Note: the PDK is modified. The flow below ran on IHP SG13G2 with a modified .lib file, in which the cells' delays, pin capacitances and power were randomly rescaled. The results are therefore not those of the original IHP SG13G2. The other PDK files (.lef, .gds, wire RC) are unchanged.

$ cat src/rtl/cpu_pkg.sv
`default_nettype none
// ============================================================================
//  Module      : cpu_pkg
//  Description : Opcode map, instruction-length decode and stack-operation
//                encoding shared by the JVM integer-subset execution core.
//  Revision    : 1.0  initial release
// ============================================================================
package cpu_pkg;

    localparam logic [7:0] OP_NOP       = 8'h00;
    localparam logic [7:0] OP_ICONST_M1 = 8'h02;
    localparam logic [7:0] OP_ICONST_5  = 8'h08;
    localparam logic [7:0] OP_BIPUSH    = 8'h10;
    localparam logic [7:0] OP_SIPUSH    = 8'h11;
    localparam logic [7:0] OP_ILOAD     = 8'h15;
    localparam logic [7:0] OP_ILOAD_0   = 8'h1A;
    localparam logic [7:0] OP_ILOAD_3   = 8'h1D;
    localparam logic [7:0] OP_ISTORE    = 8'h36;
    localparam logic [7:0] OP_ISTORE_0  = 8'h3B;
    localparam logic [7:0] OP_ISTORE_3  = 8'h3E;
    localparam logic [7:0] OP_POP       = 8'h57;
    localparam logic [7:0] OP_DUP       = 8'h59;
    localparam logic [7:0] OP_IADD      = 8'h60;
    localparam logic [7:0] OP_ISUB      = 8'h64;
    localparam logic [7:0] OP_IINC      = 8'h84;
    localparam logic [7:0] OP_IFEQ      = 8'h99;
    localparam logic [7:0] OP_IFNE      = 8'h9A;
    localparam logic [7:0] OP_GOTO      = 8'hA7;

    typedef enum logic [2:0] {
        NONE      = 3'd0,
        PUSH      = 3'd1,
        POP       = 3'd2,
        POP2_PUSH = 3'd3,
        DUP       = 3'd4
    } stack_op_e;

    function automatic logic [1:0] insn_len(input logic [7:0] op);
        case (op)
            OP_BIPUSH, OP_ILOAD, OP_ISTORE:                 insn_len = 2'd2;
            OP_SIPUSH, OP_IINC, OP_IFEQ, OP_IFNE, OP_GOTO: insn_len = 2'd3;
            default:                                        insn_len = 2'd1;
        endcase
    endfunction

endpackage
`default_nettype wire

$ cat src/rtl/cpu_operand_stack.sv
`default_nettype none
// ============================================================================
//  Module      : cpu_operand_stack
//  Description : Saturating LIFO operand stack; pushes when full are dropped,
//                pops when empty read zero and leave the pointer at zero.
//  Revision    : 1.0  initial release
// ============================================================================
module cpu_operand_stack
    import cpu_pkg::*;
#(
    parameter int DATA_W      = 32,
    parameter int STACK_DEPTH = 16
) (
    input  logic              clk,
    input  logic              rst_n,
    input  stack_op_e         op_i,
    input  logic [DATA_W-1:0] data_i,
    output logic [DATA_W-1:0] tos_o,
    output logic [DATA_W-1:0] nos_o,
    output logic              full_o,
    output logic              empty_o
);

    localparam int SP_W  = $clog2(STACK_DEPTH + 1);
    localparam int IDX_W = $clog2(STACK_DEPTH);

    logic [SP_W-1:0]   sp_q, sp_d, base;
    logic              we;
    logic [IDX_W-1:0]  widx;
    logic [DATA_W-1:0] wdata;
    logic [DATA_W-1:0] mem_q [STACK_DEPTH];

    assign empty_o = (sp_q == '0);
    assign full_o  = (sp_q == SP_W'(STACK_DEPTH));
    assign tos_o   = empty_o ? '0 : mem_q[IDX_W'(sp_q - SP_W'(1))];
    assign nos_o   = (sp_q >= SP_W'(2)) ? mem_q[IDX_W'(sp_q - SP_W'(2))] : '0;

    always_comb begin
        sp_d  = sp_q;
        we    = 1'b0;
        widx  = '0;
        wdata = (op_i == DUP) ? tos_o : data_i;
        base  = '0;
        case (op_i)
            PUSH, DUP: begin
                if (!full_o) begin
                    we   = 1'b1;
                    widx = IDX_W'(sp_q);
                    sp_d = sp_q + SP_W'(1);
                end
            end
            POP: begin
                if (!empty_o) sp_d = sp_q - SP_W'(1);
            end
            POP2_PUSH: begin
                // Missing operands read as zero, so the result lands at max(sp-2,0).
                base = (sp_q >= SP_W'(2)) ? sp_q - SP_W'(2) : '0;
                we   = 1'b1;
                widx = IDX_W'(base);
                sp_d = base + SP_W'(1);
            end
            default: ;
        endcase
    end

    always_ff @(posedge clk or negedge rst_n) begin
        if (!rst_n) sp_q <= '0;
        else        sp_q <= sp_d;
    end

    always_ff @(posedge clk) begin
        if (we) mem_q[widx] <= wdata;
    end

endmodule
`default_nettype wire

$ cat src/rtl/cpu_core.sv
`default_nettype none
// ============================================================================
//  Module      : cpu_core
//  Description : Single-cycle JVM integer-subset execution core with local
//                variable file and PC; define CPU_TRACE_EN for a per-
//                instruction simulation trace.
//  Revision    : 1.0  initial release
// ============================================================================
module cpu_core
    import cpu_pkg::*;
#(
    parameter int DATA_W      = 32,
    parameter int STACK_DEPTH = 16,
    parameter int NUM_LOCALS  = 16
) (
    input  logic              clk,
    input  logic              rst_n,
    input  logic [7:0]        op_code,
    input  logic [7:0]        arg1,
    input  logic [7:0]        arg2,
    output logic [DATA_W-1:0] dataparams,
    output logic [7:0]        dataindex,
    output logic [15:0]       program_counter
);

    localparam int LIDX_W = $clog2(NUM_LOCALS);

    logic [15:0]       pc_q, pc_d;
    logic [7:0]        didx_q, didx_d;
    logic [DATA_W-1:0] locals_q [NUM_LOCALS];

    stack_op_e         stk_op;
    logic [DATA_W-1:0] stk_data, tos, nos, pop_val;
    logic              full, empty;

    logic              loc_we;
    logic [LIDX_W-1:0] loc_widx, lidx_arg;
    logic [DATA_W-1:0] loc_wdata;
    logic [DATA_W-1:0] sext_a1, sext_a2, sext_a12, iconst_val;
    logic signed [8:0] iconst;

    assign lidx_arg   = LIDX_W'(32'(arg1) % NUM_LOCALS);
    assign sext_a1    = {{(DATA_W-8){arg1[7]}}, arg1};
    assign sext_a2    = {{(DATA_W-8){arg2[7]}}, arg2};
    assign sext_a12   = {{(DATA_W-16){arg1[7]}}, arg1, arg2};
    assign iconst     = $signed({1'b0, op_code}) - 9'sd3;
    assign iconst_val = {{(DATA_W-9){iconst[8]}}, iconst};
    assign pop_val    = empty ? '0 : tos;

    always_comb begin
        pc_d      = pc_q + 16'(insn_len(op_code));
        didx_d    = didx_q;
        stk_op    = NONE;
        stk_data  = '0;
        loc_we    = 1'b0;
        loc_widx  = lidx_arg;
        loc_wdata = pop_val;
        case (op_code) inside
            [OP_ICONST_M1:OP_ICONST_5]: begin stk_op = PUSH; stk_data = iconst_val; end
            OP_BIPUSH:                  begin stk_op = PUSH; stk_data = sext_a1;    end
            OP_SIPUSH:                  begin stk_op = PUSH; stk_data = sext_a12;   end
            OP_ILOAD: begin
                stk_op   = PUSH;
                stk_data = locals_q[lidx_arg];
                didx_d   = 8'(lidx_arg);
            end
            [OP_ILOAD_0:OP_ILOAD_3]: begin
                stk_op   = PUSH;
                stk_data = locals_q[LIDX_W'(op_code - OP_ILOAD_0)];
                didx_d   = op_code - OP_ILOAD_0;
            end
            OP_ISTORE: begin
                stk_op = POP;
                loc_we = 1'b1;
                didx_d = 8'(lidx_arg);
            end
            [OP_ISTORE_0:OP_ISTORE_3]: begin
                stk_op   = POP;
                loc_we   = 1'b1;
                loc_widx = LIDX_W'(op_code - OP_ISTORE_0);
                didx_d   = op_code - OP_ISTORE_0;
            end
            OP_POP:  stk_op = POP;
            OP_DUP:  stk_op = full ? NONE : DUP;
            OP_IADD: begin stk_op = POP2_PUSH; stk_data = nos + tos; end
            OP_ISUB: begin stk_op = POP2_PUSH; stk_data = nos - tos; end
            OP_IINC: begin
                // Read and write of the same slot resolve within this cycle.
                loc_we    = 1'b1;
                loc_wdata = locals_q[lidx_arg] + sext_a2;
                didx_d    = 8'(lidx_arg);
            end
            OP_IFEQ: begin
                stk_op = POP;
                if (pop_val == '0) pc_d = pc_q + {arg1, arg2};
            end
            OP_IFNE: begin
                stk_op = POP;
                if (pop_val != '0) pc_d = pc_q + {arg1, arg2};
            end
            OP_GOTO: pc_d = pc_q + {arg1, arg2};
            default: ;
        endcase
    end

    always_ff @(posedge clk or negedge rst_n) begin
        if (!rst_n) begin
            pc_q   <= '0;
            didx_q <= '0;
            for (int i = 0; i < NUM_LOCALS; i++) locals_q[i] <= '0;
        end else begin
            pc_q   <= pc_d;
            didx_q <= didx_d;
            if (loc_we) locals_q[loc_widx] <= loc_wdata;
        end
    end

    cpu_operand_stack #(
        .DATA_W      (DATA_W),
        .STACK_DEPTH (STACK_DEPTH)
    ) u_stack (
        .clk     (clk),
        .rst_n   (rst_n),
        .op_i    (stk_op),
        .data_i  (stk_data),
        .tos_o   (tos),
        .nos_o   (nos),
        .full_o  (full),
        .empty_o (empty)
    );

    assign program_counter = pc_q;
    assign dataparams      = tos;
    assign dataindex       = didx_q;

`ifdef CPU_TRACE_EN
    always @(posedge clk) begin
        if (rst_n) $display("pc=%h op=%h tos=%h sp=%0d", pc_q, op_code, tos, u_stack.sp_q);
    end
`else
`endif

endmodule
`default_nettype wire

$ cat config.mk
export PLATFORM = ihp-sg13g2
export DESIGN_NAME = cpu_core
export DESIGN_NICKNAME = d
export VERILOG_FILES = /design/src/rtl/cpu_pkg.sv /design/src/rtl/cpu_operand_stack.sv /design/src/rtl/cpu_core.sv
export SDC_FILE = /design/constraint.sdc
export NUM_CORES = 2
export LEC_CHECK = 0
export BUFFER_PORTS_ARGS = -buffer_cell sg13g2_buf_2
export CAP_MARGIN = 20
export CORE_MARGIN = 20
export CORE_UTILIZATION = 60
export DETAILED_ROUTE_END_ITERATION = 10
export HOLD_SLACK_MARGIN = 0.1
export LIB_FILES = /design/modified/sg13g2_stdcell_typ_1p20V_25C.lib
export PLACE_DENSITY = 0.9
export SLEW_MARGIN = 0
export SYNTH_ARGS = -nofsm -noshare
export SYNTH_HDL_FRONTEND = slang
export SYNTH_HIERARCHICAL = 1
export SYNTH_SLANG_ARGS = --single-unit
export TNS_END_PERCENT = 100
$ cat constraint.sdc
create_clock -name clk -period 4.33 [get_ports clk]
set_clock_uncertainty 0.2 [all_clocks]
set_input_delay 0.433 -clock clk [delete_from_list [all_inputs] [get_ports clk]]
set_output_delay 0.433 -clock clk [all_outputs]
set_load 0.05 [all_outputs]
$ cat ihp-sg13g2_excerpts/config.mk
# From ihp-sg13g2/config.mk (excerpt)
# A value set with ?= is a default, which the design's own settings replace.
export DONT_USE_CELLS += \
sg13g2_lgcp_1 \
sg13g2_sighold \
sg13g2_slgcp_1 \
sg13g2_dfrbp_2
export MIN_ROUTING_LAYER    ?= Metal2
export MAX_ROUTING_LAYER    ?= Metal5
$ cat ihp-sg13g2_excerpts/tech.lef
# From ihp-sg13g2/lef/sg13g2_tech.lef (excerpt)
LAYER Metal2
  TYPE ROUTING ;
  DIRECTION VERTICAL ;
  PITCH 0.48 ;
  WIDTH 0.20 ;
END Metal2
LAYER Metal3
  TYPE ROUTING ;
  DIRECTION HORIZONTAL ;
  PITCH 0.42 ;
  WIDTH 0.20 ;
END Metal3
LAYER Metal4
  TYPE ROUTING ;
  DIRECTION VERTICAL ;
  PITCH 0.48 ;
  WIDTH 0.20 ;
END Metal4
LAYER Metal5
  TYPE ROUTING ;
  DIRECTION HORIZONTAL ;
  PITCH 0.42 ;
  WIDTH 0.20 ;
END Metal5
# From ihp-sg13g2/lef/sg13g2_stdcell.lef (excerpt)
SITE CoreSite
  CLASS CORE ;
  SIZE 0.48 BY 3.78 ;
END CoreSite
$ cat ihp-sg13g2_excerpts/setRC.tcl
# From ihp-sg13g2/setRC.tcl (excerpt)
# Resistance in kohm and capacitance in pF, per um of wire. Final timing uses extracted values instead.
set_layer_rc -layer Metal2 -resistance 2.53519E-03 -capacitance 1.69121E-04
set_layer_rc -layer Metal3 -resistance 1.54329E-03 -capacitance 1.82832E-04
set_layer_rc -layer Metal4 -resistance 6.31424E-04 -capacitance 1.66454E-04
set_layer_rc -layer Metal5 -resistance 6.84051E-04 -capacitance 8.57431E-05
set_wire_rc -signal -resistance 2.07259E-03 -capacitance 1.73072E-04
set_wire_rc -clock -resistance 2.48603E-03 -capacitance 1.44812E-04
$ cat ihp-sg13g2_excerpts/modified/cells.lib
/* modified .lib: these are not the original PDK's values */
/* An excerpt, not the whole library; the values are the modified ones that the flow read. Cells:
   for some kinds of gate, the type with the most total area after synthesis. Some cells of the
   worst setup path after synthesis are included. Some of that path's arcs have their delay table,
   with only the index points near the path's slews and loads. Of an arc's conditions, only those
   that set its delay on the path are kept. Further tables are examples, with their first few index
   points only. Other cells, attributes and tables are omitted. */
/* /design/modified/sg13g2_stdcell_typ_1p20V_25C.lib (modified) */
library (sg13g2_stdcell_typ_1p20V_25C) {
  delay_model : table_lookup;
  capacitive_load_unit (1,pf);
  leakage_power_unit : "1pW";
  time_unit : "1ns";
  voltage_unit : "1V";
  input_threshold_pct_fall : 50;
  input_threshold_pct_rise : 50;
  nom_voltage : 1.2;
  output_threshold_pct_fall : 50;
  output_threshold_pct_rise : 50;
  slew_lower_threshold_pct_fall : 20;
  slew_lower_threshold_pct_rise : 20;
  slew_upper_threshold_pct_fall : 80;
  slew_upper_threshold_pct_rise : 80;
  power_lut_template (POWER_7x7ds1) {
    variable_1 : input_transition_time;
    variable_2 : total_output_net_capacitance;
  }
  lu_table_template (TIMING_DELAY_7x7ds1) {
    variable_1 : input_net_transition;
    variable_2 : total_output_net_capacitance;
  }
  power_lut_template (passive_POWER_7x1ds1) {
    variable_1 : input_transition_time;
  }
  cell (sg13g2_a21oi_1) {
    area : 9.072;
    cell_leakage_power : 89.2921;
    pin (Y) {
      direction : "output";
      function : "!((A1*A2)+B1)";
    }
    pin (A1) {
      direction : "input";
      capacitance : 0.00385782;
    }
    pin (A2) {
      direction : "input";
      capacitance : 0.00390335;
    }
    pin (B1) {
      direction : "input";
      capacitance : 0.00368421;
    }
  }
  cell (sg13g2_a22oi_1) {
    area : 10.8486;
    pin (Y) {
      direction : "output";
      function : "!((A1*A2)+(B1*B2))";
      timing () {
        related_pin : "B1";
        timing_sense : negative_unate;
        timing_type : combinational;
        when : "(A1 * !A2)";
        cell_fall (TIMING_DELAY_7x7ds1) {
          index_1 ("0.0186, 0.0966, 0.174");
          index_2 ("0.001, 0.0234");
          values ( \
            "0.0294671, 0.0993923", \
            "0.0488054, 0.127331", \
            "0.0605622, 0.151017" \
          );
        }
      }
    }
    pin (A1) {
      direction : "input";
      capacitance : 0.00397262;
    }
    pin (A2) {
      direction : "input";
      capacitance : 0.00396248;
    }
    pin (B1) {
      direction : "input";
      capacitance : 0.00388847;
    }
    pin (B2) {
      direction : "input";
      capacitance : 0.0038597;
    }
  }
  cell (sg13g2_and2_1) {
    area : 9.072;
    cell_leakage_power : 129.353;
    pin (X) {
      direction : "output";
      function : "(A*B)";
      timing () {
        related_pin : "A";
        timing_sense : positive_unate;
        timing_type : combinational;
        cell_fall (TIMING_DELAY_7x7ds1) {
          index_1 ("0.0186, 0.0966, 0.174");
          index_2 ("0.001, 0.0234");
          values ( \
            "0.0298817, 0.0595179", \
            "0.0476669, 0.078042", \
            "0.0587521, 0.0899765" \
          );
        }
      }
    }
    pin (A) {
      direction : "input";
      capacitance : 0.00353416;
    }
    pin (B) {
      direction : "input";
      capacitance : 0.00352521;
    }
  }
  cell (sg13g2_buf_2) {
    area : 9.072;
    pin (X) {
      direction : "output";
      function : "A";
      timing () {
        related_pin : "A";
        timing_sense : positive_unate;
        timing_type : combinational;
        cell_rise (TIMING_DELAY_7x7ds1) {
          index_1 ("0.3294, 0.6408");
          index_2 ("0.001, 0.0468, 0.078");
          values ( \
            "0.131401, 0.197557, 0.234598", \
            "0.172806, 0.247464, 0.284116" \
          );
        }
      }
    }
    pin (A) {
      direction : "input";
      capacitance : 0.00267165;
    }
  }
  cell (sg13g2_buf_8) {
    area : 23.5872;
    cell_leakage_power : 415.614;
    pin (X) {
      direction : "output";
      function : "A";
    }
    pin (A) {
      direction : "input";
      capacitance : 0.0087371;
    }
  }
  cell (sg13g2_dfrbpq_1) {
    area : 48.9888;
    cell_leakage_power : 444.149;
    pin (Q) {
      direction : "output";
      function : "IQ";
      timing () {
        related_pin : "CLK";
        timing_sense : non_unate;
        timing_type : rising_edge;
        cell_fall (TIMING_DELAY_7x7ds1) {
          index_1 ("0.0186, 0.0966");
          index_2 ("0.001, 0.0234");
          values ( \
            "0.123428, 0.167294", \
            "0.153515, 0.197482" \
          );
        }
      }
    }
    pin (CLK) {
      direction : "input";
      capacitance : 0.00393295;
      internal_power () {
        rise_power (passive_POWER_7x1ds1) {
          index_1 ("0.0186, 0.0966");
          values ( \
            "0.0162388, 0.0156709" \
          );
        }
      }
    }
    pin (D) {
      direction : "input";
      capacitance : 0.00201586;
    }
    pin (RESET_B) {
      direction : "input";
      capacitance : 0.00722306;
    }
    ff (IQ,IQN) {
      clear : "RESET_B'";
      clocked_on : "CLK";
      next_state : "D";
    }
  }
  cell (sg13g2_inv_1) {
    area : 5.4432;
    cell_leakage_power : 39.062;
    pin (Y) {
      direction : "output";
      function : "!(A)";
      timing () {
        related_pin : "A";
        timing_sense : negative_unate;
        timing_type : combinational;
        cell_rise (TIMING_DELAY_7x7ds1) {
          index_1 ("0.0186, 0.0966");
          index_2 ("0.001, 0.0234, 0.039");
          values ( \
            "0.0123388, 0.0509381, 0.0768822", \
            "0.0239, 0.0764274, 0.103405" \
          );
        }
      }
    }
    pin (A) {
      direction : "input";
      capacitance : 0.00344094;
    }
  }
  cell (sg13g2_mux4_1) {
    area : 38.1024;
    cell_leakage_power : 469.625;
    pin (X) {
      direction : "output";
      function : "(A0*(!S0*!S1))+(A1*(S0*!S1))+(A2*(!S0*S1))+(A3*(S0*S1))";
      timing () {
        related_pin : "A0";
        timing_sense : positive_unate;
        timing_type : combinational;
        cell_rise (TIMING_DELAY_7x7ds1) {
          index_1 ("0.0186, 0.0966");
          index_2 ("0.001, 0.0234, 0.039");
          values ( \
            "0.0728713, 0.115103, 0.138935", \
            "0.0903364, 0.132639, 0.156481" \
          );
        }
      }
      internal_power () {
        related_pin : "S1";
        rise_power (POWER_7x7ds1) {
          index_1 ("0.0186, 0.0966");
          index_2 ("0.001, 0.0234, 0.039");
          values ( \
            "0.0113034, 0.0117582, 0.0118277", \
            "0.0117494, 0.0123003, 0.0123364" \
          );
        }
      }
    }
    pin (A0) {
      direction : "input";
      capacitance : 0.00350582;
    }
    pin (A1) {
      direction : "input";
      capacitance : 0.00347727;
    }
    pin (A2) {
      direction : "input";
      capacitance : 0.00350412;
    }
    pin (A3) {
      direction : "input";
      capacitance : 0.00358194;
    }
    pin (S0) {
      direction : "input";
      capacitance : 0.0103935;
    }
    pin (S1) {
      direction : "input";
      capacitance : 0.00632274;
    }
  }
  cell (sg13g2_nand2_1) {
    area : 7.2576;
    cell_leakage_power : 47.1224;
    pin (Y) {
      direction : "output";
      function : "!(A*B)";
    }
    pin (A) {
      direction : "input";
      capacitance : 0.00288593;
    }
    pin (B) {
      direction : "input";
      capacitance : 0.00297812;
    }
  }
  cell (sg13g2_nand4_1) {
    area : 10.8864;
    pin (Y) {
      direction : "output";
      function : "!(A*B*C*D)";
      timing () {
        related_pin : "D";
        timing_sense : negative_unate;
        timing_type : combinational;
        cell_fall (TIMING_DELAY_7x7ds1) {
          index_1 ("0.0186, 0.0966");
          index_2 ("0.001, 0.0234, 0.039");
          values ( \
            "0.0622172, 0.195667, 0.287579", \
            "0.0815955, 0.217489, 0.309671" \
          );
        }
      }
    }
    pin (A) {
      direction : "input";
      capacitance : 0.00287103;
    }
    pin (B) {
      direction : "input";
      capacitance : 0.00301034;
    }
    pin (C) {
      direction : "input";
      capacitance : 0.00302907;
    }
    pin (D) {
      direction : "input";
      capacitance : 0.00299934;
    }
  }
  cell (sg13g2_nor2_1) {
    area : 7.2576;
    cell_leakage_power : 61.3634;
    pin (Y) {
      direction : "output";
      function : "!(A+B)";
      timing () {
        related_pin : "A";
        timing_sense : negative_unate;
        timing_type : combinational;
        cell_rise (TIMING_DELAY_7x7ds1) {
          index_1 ("0.0966, 0.174");
          index_2 ("0.001, 0.0234");
          values ( \
            "0.0570812, 0.177515", \
            "0.0682672, 0.201141" \
          );
        }
      }
    }
    pin (A) {
      direction : "input";
      capacitance : 0.00349678;
    }
    pin (B) {
      direction : "input";
      capacitance : 0.00335692;
    }
  }
  cell (sg13g2_o21ai_1) {
    area : 9.072;
    cell_leakage_power : 68.3856;
    pin (Y) {
      direction : "output";
      function : "!((A1+A2)*B1)";
      timing () {
        related_pin : "A1";
        timing_sense : negative_unate;
        timing_type : combinational;
        cell_rise (TIMING_DELAY_7x7ds1) {
          index_1 ("0.0186, 0.0966");
          index_2 ("0.001, 0.0234, 0.039");
          values ( \
            "0.0340892, 0.11405, 0.168802", \
            "0.0486276, 0.130576, 0.185473" \
          );
        }
      }
      internal_power () {
        related_pin : "B1";
        rise_power (POWER_7x7ds1) {
          index_1 ("0.0186, 0.0966");
          index_2 ("0.001, 0.0234");
          values ( \
            "0.00265826, 0.00346437", \
            "0.00241752, 0.00309389" \
          );
        }
      }
    }
    pin (A1) {
      direction : "input";
      capacitance : 0.00458531;
    }
    pin (A2) {
      direction : "input";
      capacitance : 0.00454322;
    }
    pin (B1) {
      direction : "input";
      capacitance : 0.0043651;
    }
  }
  cell (sg13g2_or2_1) {
    area : 9.072;
    cell_leakage_power : 66.6391;
    pin (X) {
      direction : "output";
      function : "(A+B)";
    }
    pin (A) {
      direction : "input";
      capacitance : 0.003555;
    }
    pin (B) {
      direction : "input";
      capacitance : 0.00330785;
    }
  }
  cell (sg13g2_or3_1) {
    area : 12.7008;
    pin (X) {
      direction : "output";
      function : "(A+B+C)";
      timing () {
        related_pin : "A";
        timing_sense : positive_unate;
        timing_type : combinational;
        cell_fall (TIMING_DELAY_7x7ds1) {
          index_1 ("0.0186, 0.0966, 0.174");
          index_2 ("0.001, 0.0234");
          values ( \
            "0.124987, 0.195434", \
            "0.150375, 0.220968", \
            "0.168097, 0.239802" \
          );
        }
      }
    }
    pin (A) {
      direction : "input";
      capacitance : 0.00373569;
    }
    pin (B) {
      direction : "input";
      capacitance : 0.00363979;
    }
    pin (C) {
      direction : "input";
      capacitance : 0.00346044;
    }
  }
  cell (sg13g2_tiehi) {
    area : 7.2576;
    cell_leakage_power : 53.4208;
    pin (L_HI) {
      direction : "output";
      function : "1";
    }
  }
  cell (sg13g2_xnor2_1) {
    area : 14.5152;
    cell_leakage_power : 171.395;
    pin (Y) {
      direction : "output";
      function : "!(A^B)";
      timing () {
        related_pin : "B";
        timing_sense : non_unate;
        timing_type : combinational;
        cell_rise (TIMING_DELAY_7x7ds1) {
          index_1 ("0.0186, 0.0966");
          index_2 ("0.001, 0.0234, 0.039");
          values ( \
            "0.044783, 0.1712, 0.256721", \
            "0.0716671, 0.205412, 0.291209" \
          );
        }
      }
    }
    pin (A) {
      direction : "input";
      capacitance : 0.00590288;
    }
    pin (B) {
      direction : "input";
      capacitance : 0.00534273;
    }
  }
}
The following results are with the modified .lib, not the original.
Cells and area after synthesis, for the excerpt's cell types --
Cells by type:
- dfrbpq_1 | count 1049, total area 51389.3 um^2
- mux4_1 | count 338, total area 12878.6 um^2
- o21ai_1 | count 973, total area 8827.1 um^2
- nand2_1 | count 787, total area 5711.7 um^2
- a21oi_1 | count 556, total area 5044.0 um^2
- nor2_1 | count 593, total area 4303.8 um^2
- buf_8 | count 105, total area 2476.7 um^2
- buf_2 | count 221, total area 2004.9 um^2
- a22oi_1 | count 153, total area 1659.8 um^2
- xnor2_1 | count 96, total area 1393.5 um^2
- inv_1 | count 170, total area 925.3 um^2
- and2_1 | count 91, total area 825.6 um^2
- or2_1 | count 69, total area 626.0 um^2
- nand4_1 | count 23, total area 250.4 um^2
- or3_1 | count 8, total area 101.6 um^2
- tiehi | count 1, total area 7.3 um^2
- other types (26) | count 1501, total area 18138.6 um^2
- all cells | count 6734, total area 116564.0 um^2

Cell delays on the worst setup path before layout --
No wires, ideal clock.
Start of the path: path type flip-flop to flip-flop, clock arrival at the launching flip-flop 0.0000 ns
Arc by arc:
- dfrbpq_1 | timing arc CLK to Q, edge in and out rise to fall, slew at the input 0.0000 ns, load 0.0036 pF, cell delay 0.1214 ns, output arrival 0.1214 ns
- buf_4 | timing arc A to X, edge in and out fall to fall, slew at the input 0.0176 ns, load 0.0328 pF, cell delay 0.0722 ns, output arrival 0.1936 ns
- or3_1 | timing arc A to X, edge in and out fall to fall, slew at the input 0.0340 ns, load 0.0036 pF, cell delay 0.1382 ns, output arrival 0.3318 ns
- buf_4 | timing arc A to X, edge in and out fall to fall, slew at the input 0.0340 ns, load 0.0355 pF, cell delay 0.0807 ns, output arrival 0.4125 ns
- xnor2_1 | timing arc B to Y, edge in and out fall to rise, slew at the input 0.0360 ns, load 0.0089 pF, cell delay 0.0958 ns, output arrival 0.5084 ns
- buf_8 | timing arc A to X, edge in and out rise to rise, slew at the input 0.1005 ns, load 0.0298 pF, cell delay 0.0915 ns, output arrival 0.5999 ns
- buf_4 | timing arc A to X, edge in and out rise to rise, slew at the input 0.0274 ns, load 0.0560 pF, cell delay 0.1037 ns, output arrival 0.7036 ns
- buf_8 | timing arc A to X, edge in and out rise to rise, slew at the input 0.0615 ns, load 0.0355 pF, cell delay 0.0776 ns, output arrival 0.7812 ns
- nor2_1 | timing arc A to Y, edge in and out rise to fall, slew at the input 0.0282 ns, load 0.0035 pF, cell delay 0.0299 ns, output arrival 0.8112 ns
- nor3_1 | timing arc B to Y, edge in and out fall to rise, slew at the input 0.0206 ns, load 0.0527 pF, cell delay 0.4589 ns, output arrival 1.2700 ns
- buf_2 | timing arc A to X, edge in and out rise to rise, slew at the input 0.5887 ns, load 0.0275 pF, cell delay 0.2082 ns, output arrival 1.4782 ns
- nor2b_1 | timing arc A to Y, edge in and out rise to fall, slew at the input 0.0706 ns, load 0.0071 pF, cell delay 0.0475 ns, output arrival 1.5257 ns
- (+8 left out)
- a21o_1 | timing arc A1 to X, edge in and out rise to rise, slew at the input 0.1978 ns, load 0.0110 pF, cell delay 0.1349 ns, output arrival 2.5265 ns
- nand2_1 | timing arc B to Y, edge in and out rise to fall, slew at the input 0.0467 ns, load 0.0075 pF, cell delay 0.0542 ns, output arrival 2.5807 ns
- a21oi_2 | timing arc A1 to Y, edge in and out fall to rise, slew at the input 0.0446 ns, load 0.0099 pF, cell delay 0.0584 ns, output arrival 2.6391 ns
- a21oi_1 | timing arc A1 to Y, edge in and out rise to fall, slew at the input 0.0538 ns, load 0.0060 pF, cell delay 0.0562 ns, output arrival 2.6953 ns
- xor2_1 | timing arc A to X, edge in and out fall to fall, slew at the input 0.0451 ns, load 0.0037 pF, cell delay 0.0997 ns, output arrival 2.7950 ns
- a22oi_1 | timing arc B1 to Y, edge in and out fall to rise, slew at the input 0.0532 ns, load 0.0031 pF, cell delay 0.0625 ns, output arrival 2.8575 ns
- nand4_1 | timing arc D to Y, edge in and out rise to fall, slew at the input 0.0534 ns, load 0.0035 pF, cell delay 0.0861 ns, output arrival 2.9436 ns
- and2_1 | timing arc A to X, edge in and out fall to fall, slew at the input 0.0715 ns, load 0.0026 pF, cell delay 0.0441 ns, output arrival 2.9877 ns
- buf_2 | timing arc A to X, edge in and out fall to fall, slew at the input 0.0112 ns, load 0.0235 pF, cell delay 0.0754 ns, output arrival 3.0631 ns
- buf_1 | timing arc A to X, edge in and out fall to fall, slew at the input 0.0413 ns, load 0.0348 pF, cell delay 0.1234 ns, output arrival 3.1865 ns
- nor2_1 | timing arc A to Y, edge in and out fall to rise, slew at the input 0.0980 ns, load 0.0041 pF, cell delay 0.0738 ns, output arrival 3.2603 ns
- a22oi_1 | timing arc B1 to Y, edge in and out rise to fall, slew at the input 0.0578 ns, load 0.0020 pF, cell delay 0.0426 ns, output arrival 3.3029 ns
End of the path: data arrival time 3.3029 ns, required time 4.0300 ns, setup slack 0.7271 ns

The following results are with the modified .lib, not the original.
==> metrics list <==
- The run finished, with violations left.
- Violated checks: DRC, fanout limit, setup timing
- Filler Cell Count: 5609
* Kind of capture point of the worst setup path: register
* Hold Path Stages: 2
- TritonCTS created 181 clock buffers.
- Wire length of the first global-routing pass: 645 mm
- Number of warnings issued by yosys: 4
- Layout cell share with drive strength beyond 1: 4.98%
- Tap insertion was completed with 0 tapcells.
* Final setup vio count: 312
* Critical path fanouts, max: 8
- The startpoint identified for the worst register-to-register timing path is u_stack/sp_q[2].
* Initial drt markers: 19300
* Critical Path RT: 4440 ps
* Post-layout net count: 8638
- Number of standard cells in the final layout excluding fillers: 8616
- Leading cell types by total area after synthesis: sg13g2_dfrbpq_1 44%, sg13g2_mux4_1 11%, sg13g2_o21ai_1 7.6%
* Most instantiated cells after synthesis: 1049 x sg13g2_dfrbpq_1, 973 x sg13g2_o21ai_1, 787 x sg13g2_nand2_1
- The hold violation count in the final report came to 0.
- Placed cell count: 7495
* Antenna diode count: 0
- The H-tree generated during clock tree synthesis spans 5 levels.
* Distinct cells, synth: 42
- Average size of a mapped cell: 17.3 um^2
* Vias per std cell: 9.88
- Slowest Stage Delay on Critical Path: 400 ps
- The first detailed-routing pass took 11 iterations.
- Sink of the worst hold path: u_stack/mem_q[7][10]
* Cell Int Power: 40.4 mW
- After synthesis the cells add up to 117000 um^2.
- Together, buffers and inverters on the worst path number 6.
- For this run, the share of the core covered by cells in the final layout is 74.6%.
* Vias in the first global route: 71500
- The total area inside the core boundary comes to 191000 um^2.
- For this run the aggregate overflow at the end of global routing stands at 0.
- FF+latch count, synth: 1049
- Critical path's most frequent cell: sg13g2_buf_1
* IO Port Bufs: 77
- The design draws 62.4 mW.
- Routability-driven placement finished with a final weighted congestion of 0.609.
- The initial utilization of the core area, before any placement, comes to 60.9%.
- Routed wirelength normalized by instance count: 59.0 um
* Library cell with the highest instance count after synthesis: sg13g2_dfrbpq_1
* Hold/Removal Path Class: reg2reg
- Final wirelength: 508 mm
- In this run the deepest clock path goes through 4 buffers.
- Worst Slack Setup Final: -427 ps
- ANT nets after route: 0
- Entering global routing, the biggest net connects 17 pins.
* Clock latency on the worst-skew pair: 460 ps
- Highest ir drop seen on vdd: 26.4 mV
- Combinational logic is responsible for 43.4% of the overall power.
- After clock tree synthesis, the clock-pin slew on the worst setup and hold paths is 30 ps.
- In this run the static leakage power is 3900 nW.
* Max-fanout violation count: 1
* Pins Over Slew Limit: 0
- Detailed placement finished with a half-perimeter wire length of 237 mm.
- At the pin with the least slew margin, the transition time is 911 ps.
* Commonest register cell after synthesis: sg13g2_dfrbpq_1
* Cell accounting for the most synthesized area: sg13g2_dfrbpq_1
- Total routing usage reported by global routing: 24.8%
* Critical Path Stages: 27
- For the worst flop-to-flop path, the logic depth is 27.
- Synth-to-Final Area Change: 22.5%
* Worst setup SP type: register
- Die ar.: 231000 um^2
- Count of pins on the block boundary: 82
- Relative slew slack: 63.7%
* Part of the total power dissipated in the clock network: 18.8%
* Antenna violations before repair: 2
* Clock tree from TritonCTS: done
- Final period demand of the worst path: 4760 ps
- The endpoint identified for the worst register-to-register timing path is u_stack/mem_q[4][29].
* Post-route DRC: 132
- Derived from the worst setup path, the maximum achievable clock frequency is 210 MHz.
- In this design, the largest share of critical-path delay is due to simple AND/OR/NAND/NOR gates.
* Launch point of the worst hold path: u_stack/mem_q[7][10]
- Category of the most critical setup path: reg2reg
* Worst EP arrival: 4870 ps
* Sw Share: 35.3%
- Site Rows: 115
- Final Cycle Share: 110%
* Total clock sinks: 1049
* P_sw: 22.0 mW
- Share of power burned in registers: 37.8%
* Setup slack on the worst flop-to-flop path: -430 ps
- Slowest stage cell, crit path: sg13g2_nor3_1
- In this run the clock root is driven by a sg13g2_buf_16.
- In the synthesized netlist, the number of instances is 6734.
* Via total after detailed routing: 85100
- Power per standard cell area: 437 nW/um^2
- Chip Height: 481 um
- Area share of the leading cell type in the synthesized netlist: 44.1%
* Share of the yosys chip area belonging to registers: 44.1%
* Floorplan die width: 481 um
* Number of max-cap violations: 0
## how the worst max path moves through the flow
| stage | to | start | slack [ps] |
|---|---|---|---|
| finish | u_stack/mem_q[4][29] | u_stack/sp_q[2] | -430 |
| global route | u_stack/mem_q[4][29] | u_stack/sp_q[2] | -250 |
| CTS | u_stack/mem_q[8][29] | u_stack/sp_q[2] | 150 |
| detailed placement | u_stack/mem_q[1][31] | u_stack/sp_q[0] | 210 |
| global placement | u_stack/mem_q[2][31] | u_stack/sp_q[0] | 260 |
| floorplan | u_stack/mem_q[10][27] | u_stack/sp_q[1] | 730 |
## kinds of logic after synthesis
| family | Yosys count | synth area share (%) |
|---|---|---|
| other | 2 | 0.0125 |
| flip-flops | 1049 | 44.1 |
| AND/OR/NAND/NOR | 2051 | 14.3 |
| AO/OA/AOI/OAI | 1927 | 16.2 |
| multiplexers | 587 | 14.9 |
| buffers and inverters | 961 | 8.54 |
| XOR/XNOR | 157 | 1.96 |
## power by group through the flow
stage	clock, mW	combinational (mW)	sequential (mW)
after floorplan	0	16.9	23.1
after global placement	0	19.9	23.2
after detailed placement	0	20.4	23.3
after CTS	11.1	22.5	23.2
after global routing	11.9	26.5	23.5
final	11.8	27.1	23.6
## layout make-up
| class | count | area (um^2) | area share, % |
|---|---|---|---|
| multi-input cells | 4722 | 55300 | 38.8 |
| flip-flops and latches | 1049 | 51400 | 36.0 |
| repair buffers | 1969 | 22900 | 16.1 |
| clock buffers | 186 | 8410 | 5.89 |
| tie cells | 516 | 3740 | 2.62 |
| inverters | 173 | 947 | 0.663 |
| clock inverters | 1 | 18.1 | 0.0127 |
## sequential cells by signal, indices dropped and copies added, names as in the netlist
| name | flops |
|---|---|
| u_stack/sp_q | 5 |
| program_counter | 16 |
| u_stack/mem_q | 512 |
| dataindex | 4 |
| locals_q | 512 |
## metal layers
layer	track usage, %	vias to the layer above	wire length (um)
Metal2	54.6	37400	165000
Metal3	32.0	15400	167000
Metal5	0.863	-	25600
Metal1	-	28100	-
Metal4	15.1	4252	151000
## tightest hold or removal path, delay by kind of cell (launching register included)
kind               cells  cell delay (ps)
and+or+nand+nor        1               70
DFF                    1              160
AOI/OAI and AO/OA      1               30
## cell usage in the layout, fill, tap and decap left out, drive strengths merged
cell type and n:
a221oi 133, a21oi 569, nand2b 156, nand4 23, nor3 89, xor2 61
mux4 338, inv 174, and4 5, dfrbpq 1049, nor2 601, tielo 4
or3 9, nor2b 45, a22oi 153, xnor2 96, and3 26, nand3 87
nor4 38, nand2 790, dlygate4sd3 901, o21ai 973, mux2 249, or2 69
a21o 99, and2 91, tiehi 512, buf 1254, or4 7, nand3b 15
## timing repair
action | CTS | global route
endpoints found under the hold margin | 898 | 2
resized for setup | 0 | 40
endpoints found under the setup margin | 0 | 232
setup buffers | 0 | 33
hold buffers | 899 | 2
## stage by stage
stage	hold WS (ps)	TNS (ps)	setup WS (ps)	area, um^2
CTS	100	0	147	142000
detailed placement	8.32	0	213	119000
global route	95.8	-10420	-250	143000
floorplan	-0.340	0	727	120000
finish	86.0	-53490	-427	143000
global placement	5.28	0	261	119000
Power figures use the tool's default switching activity.
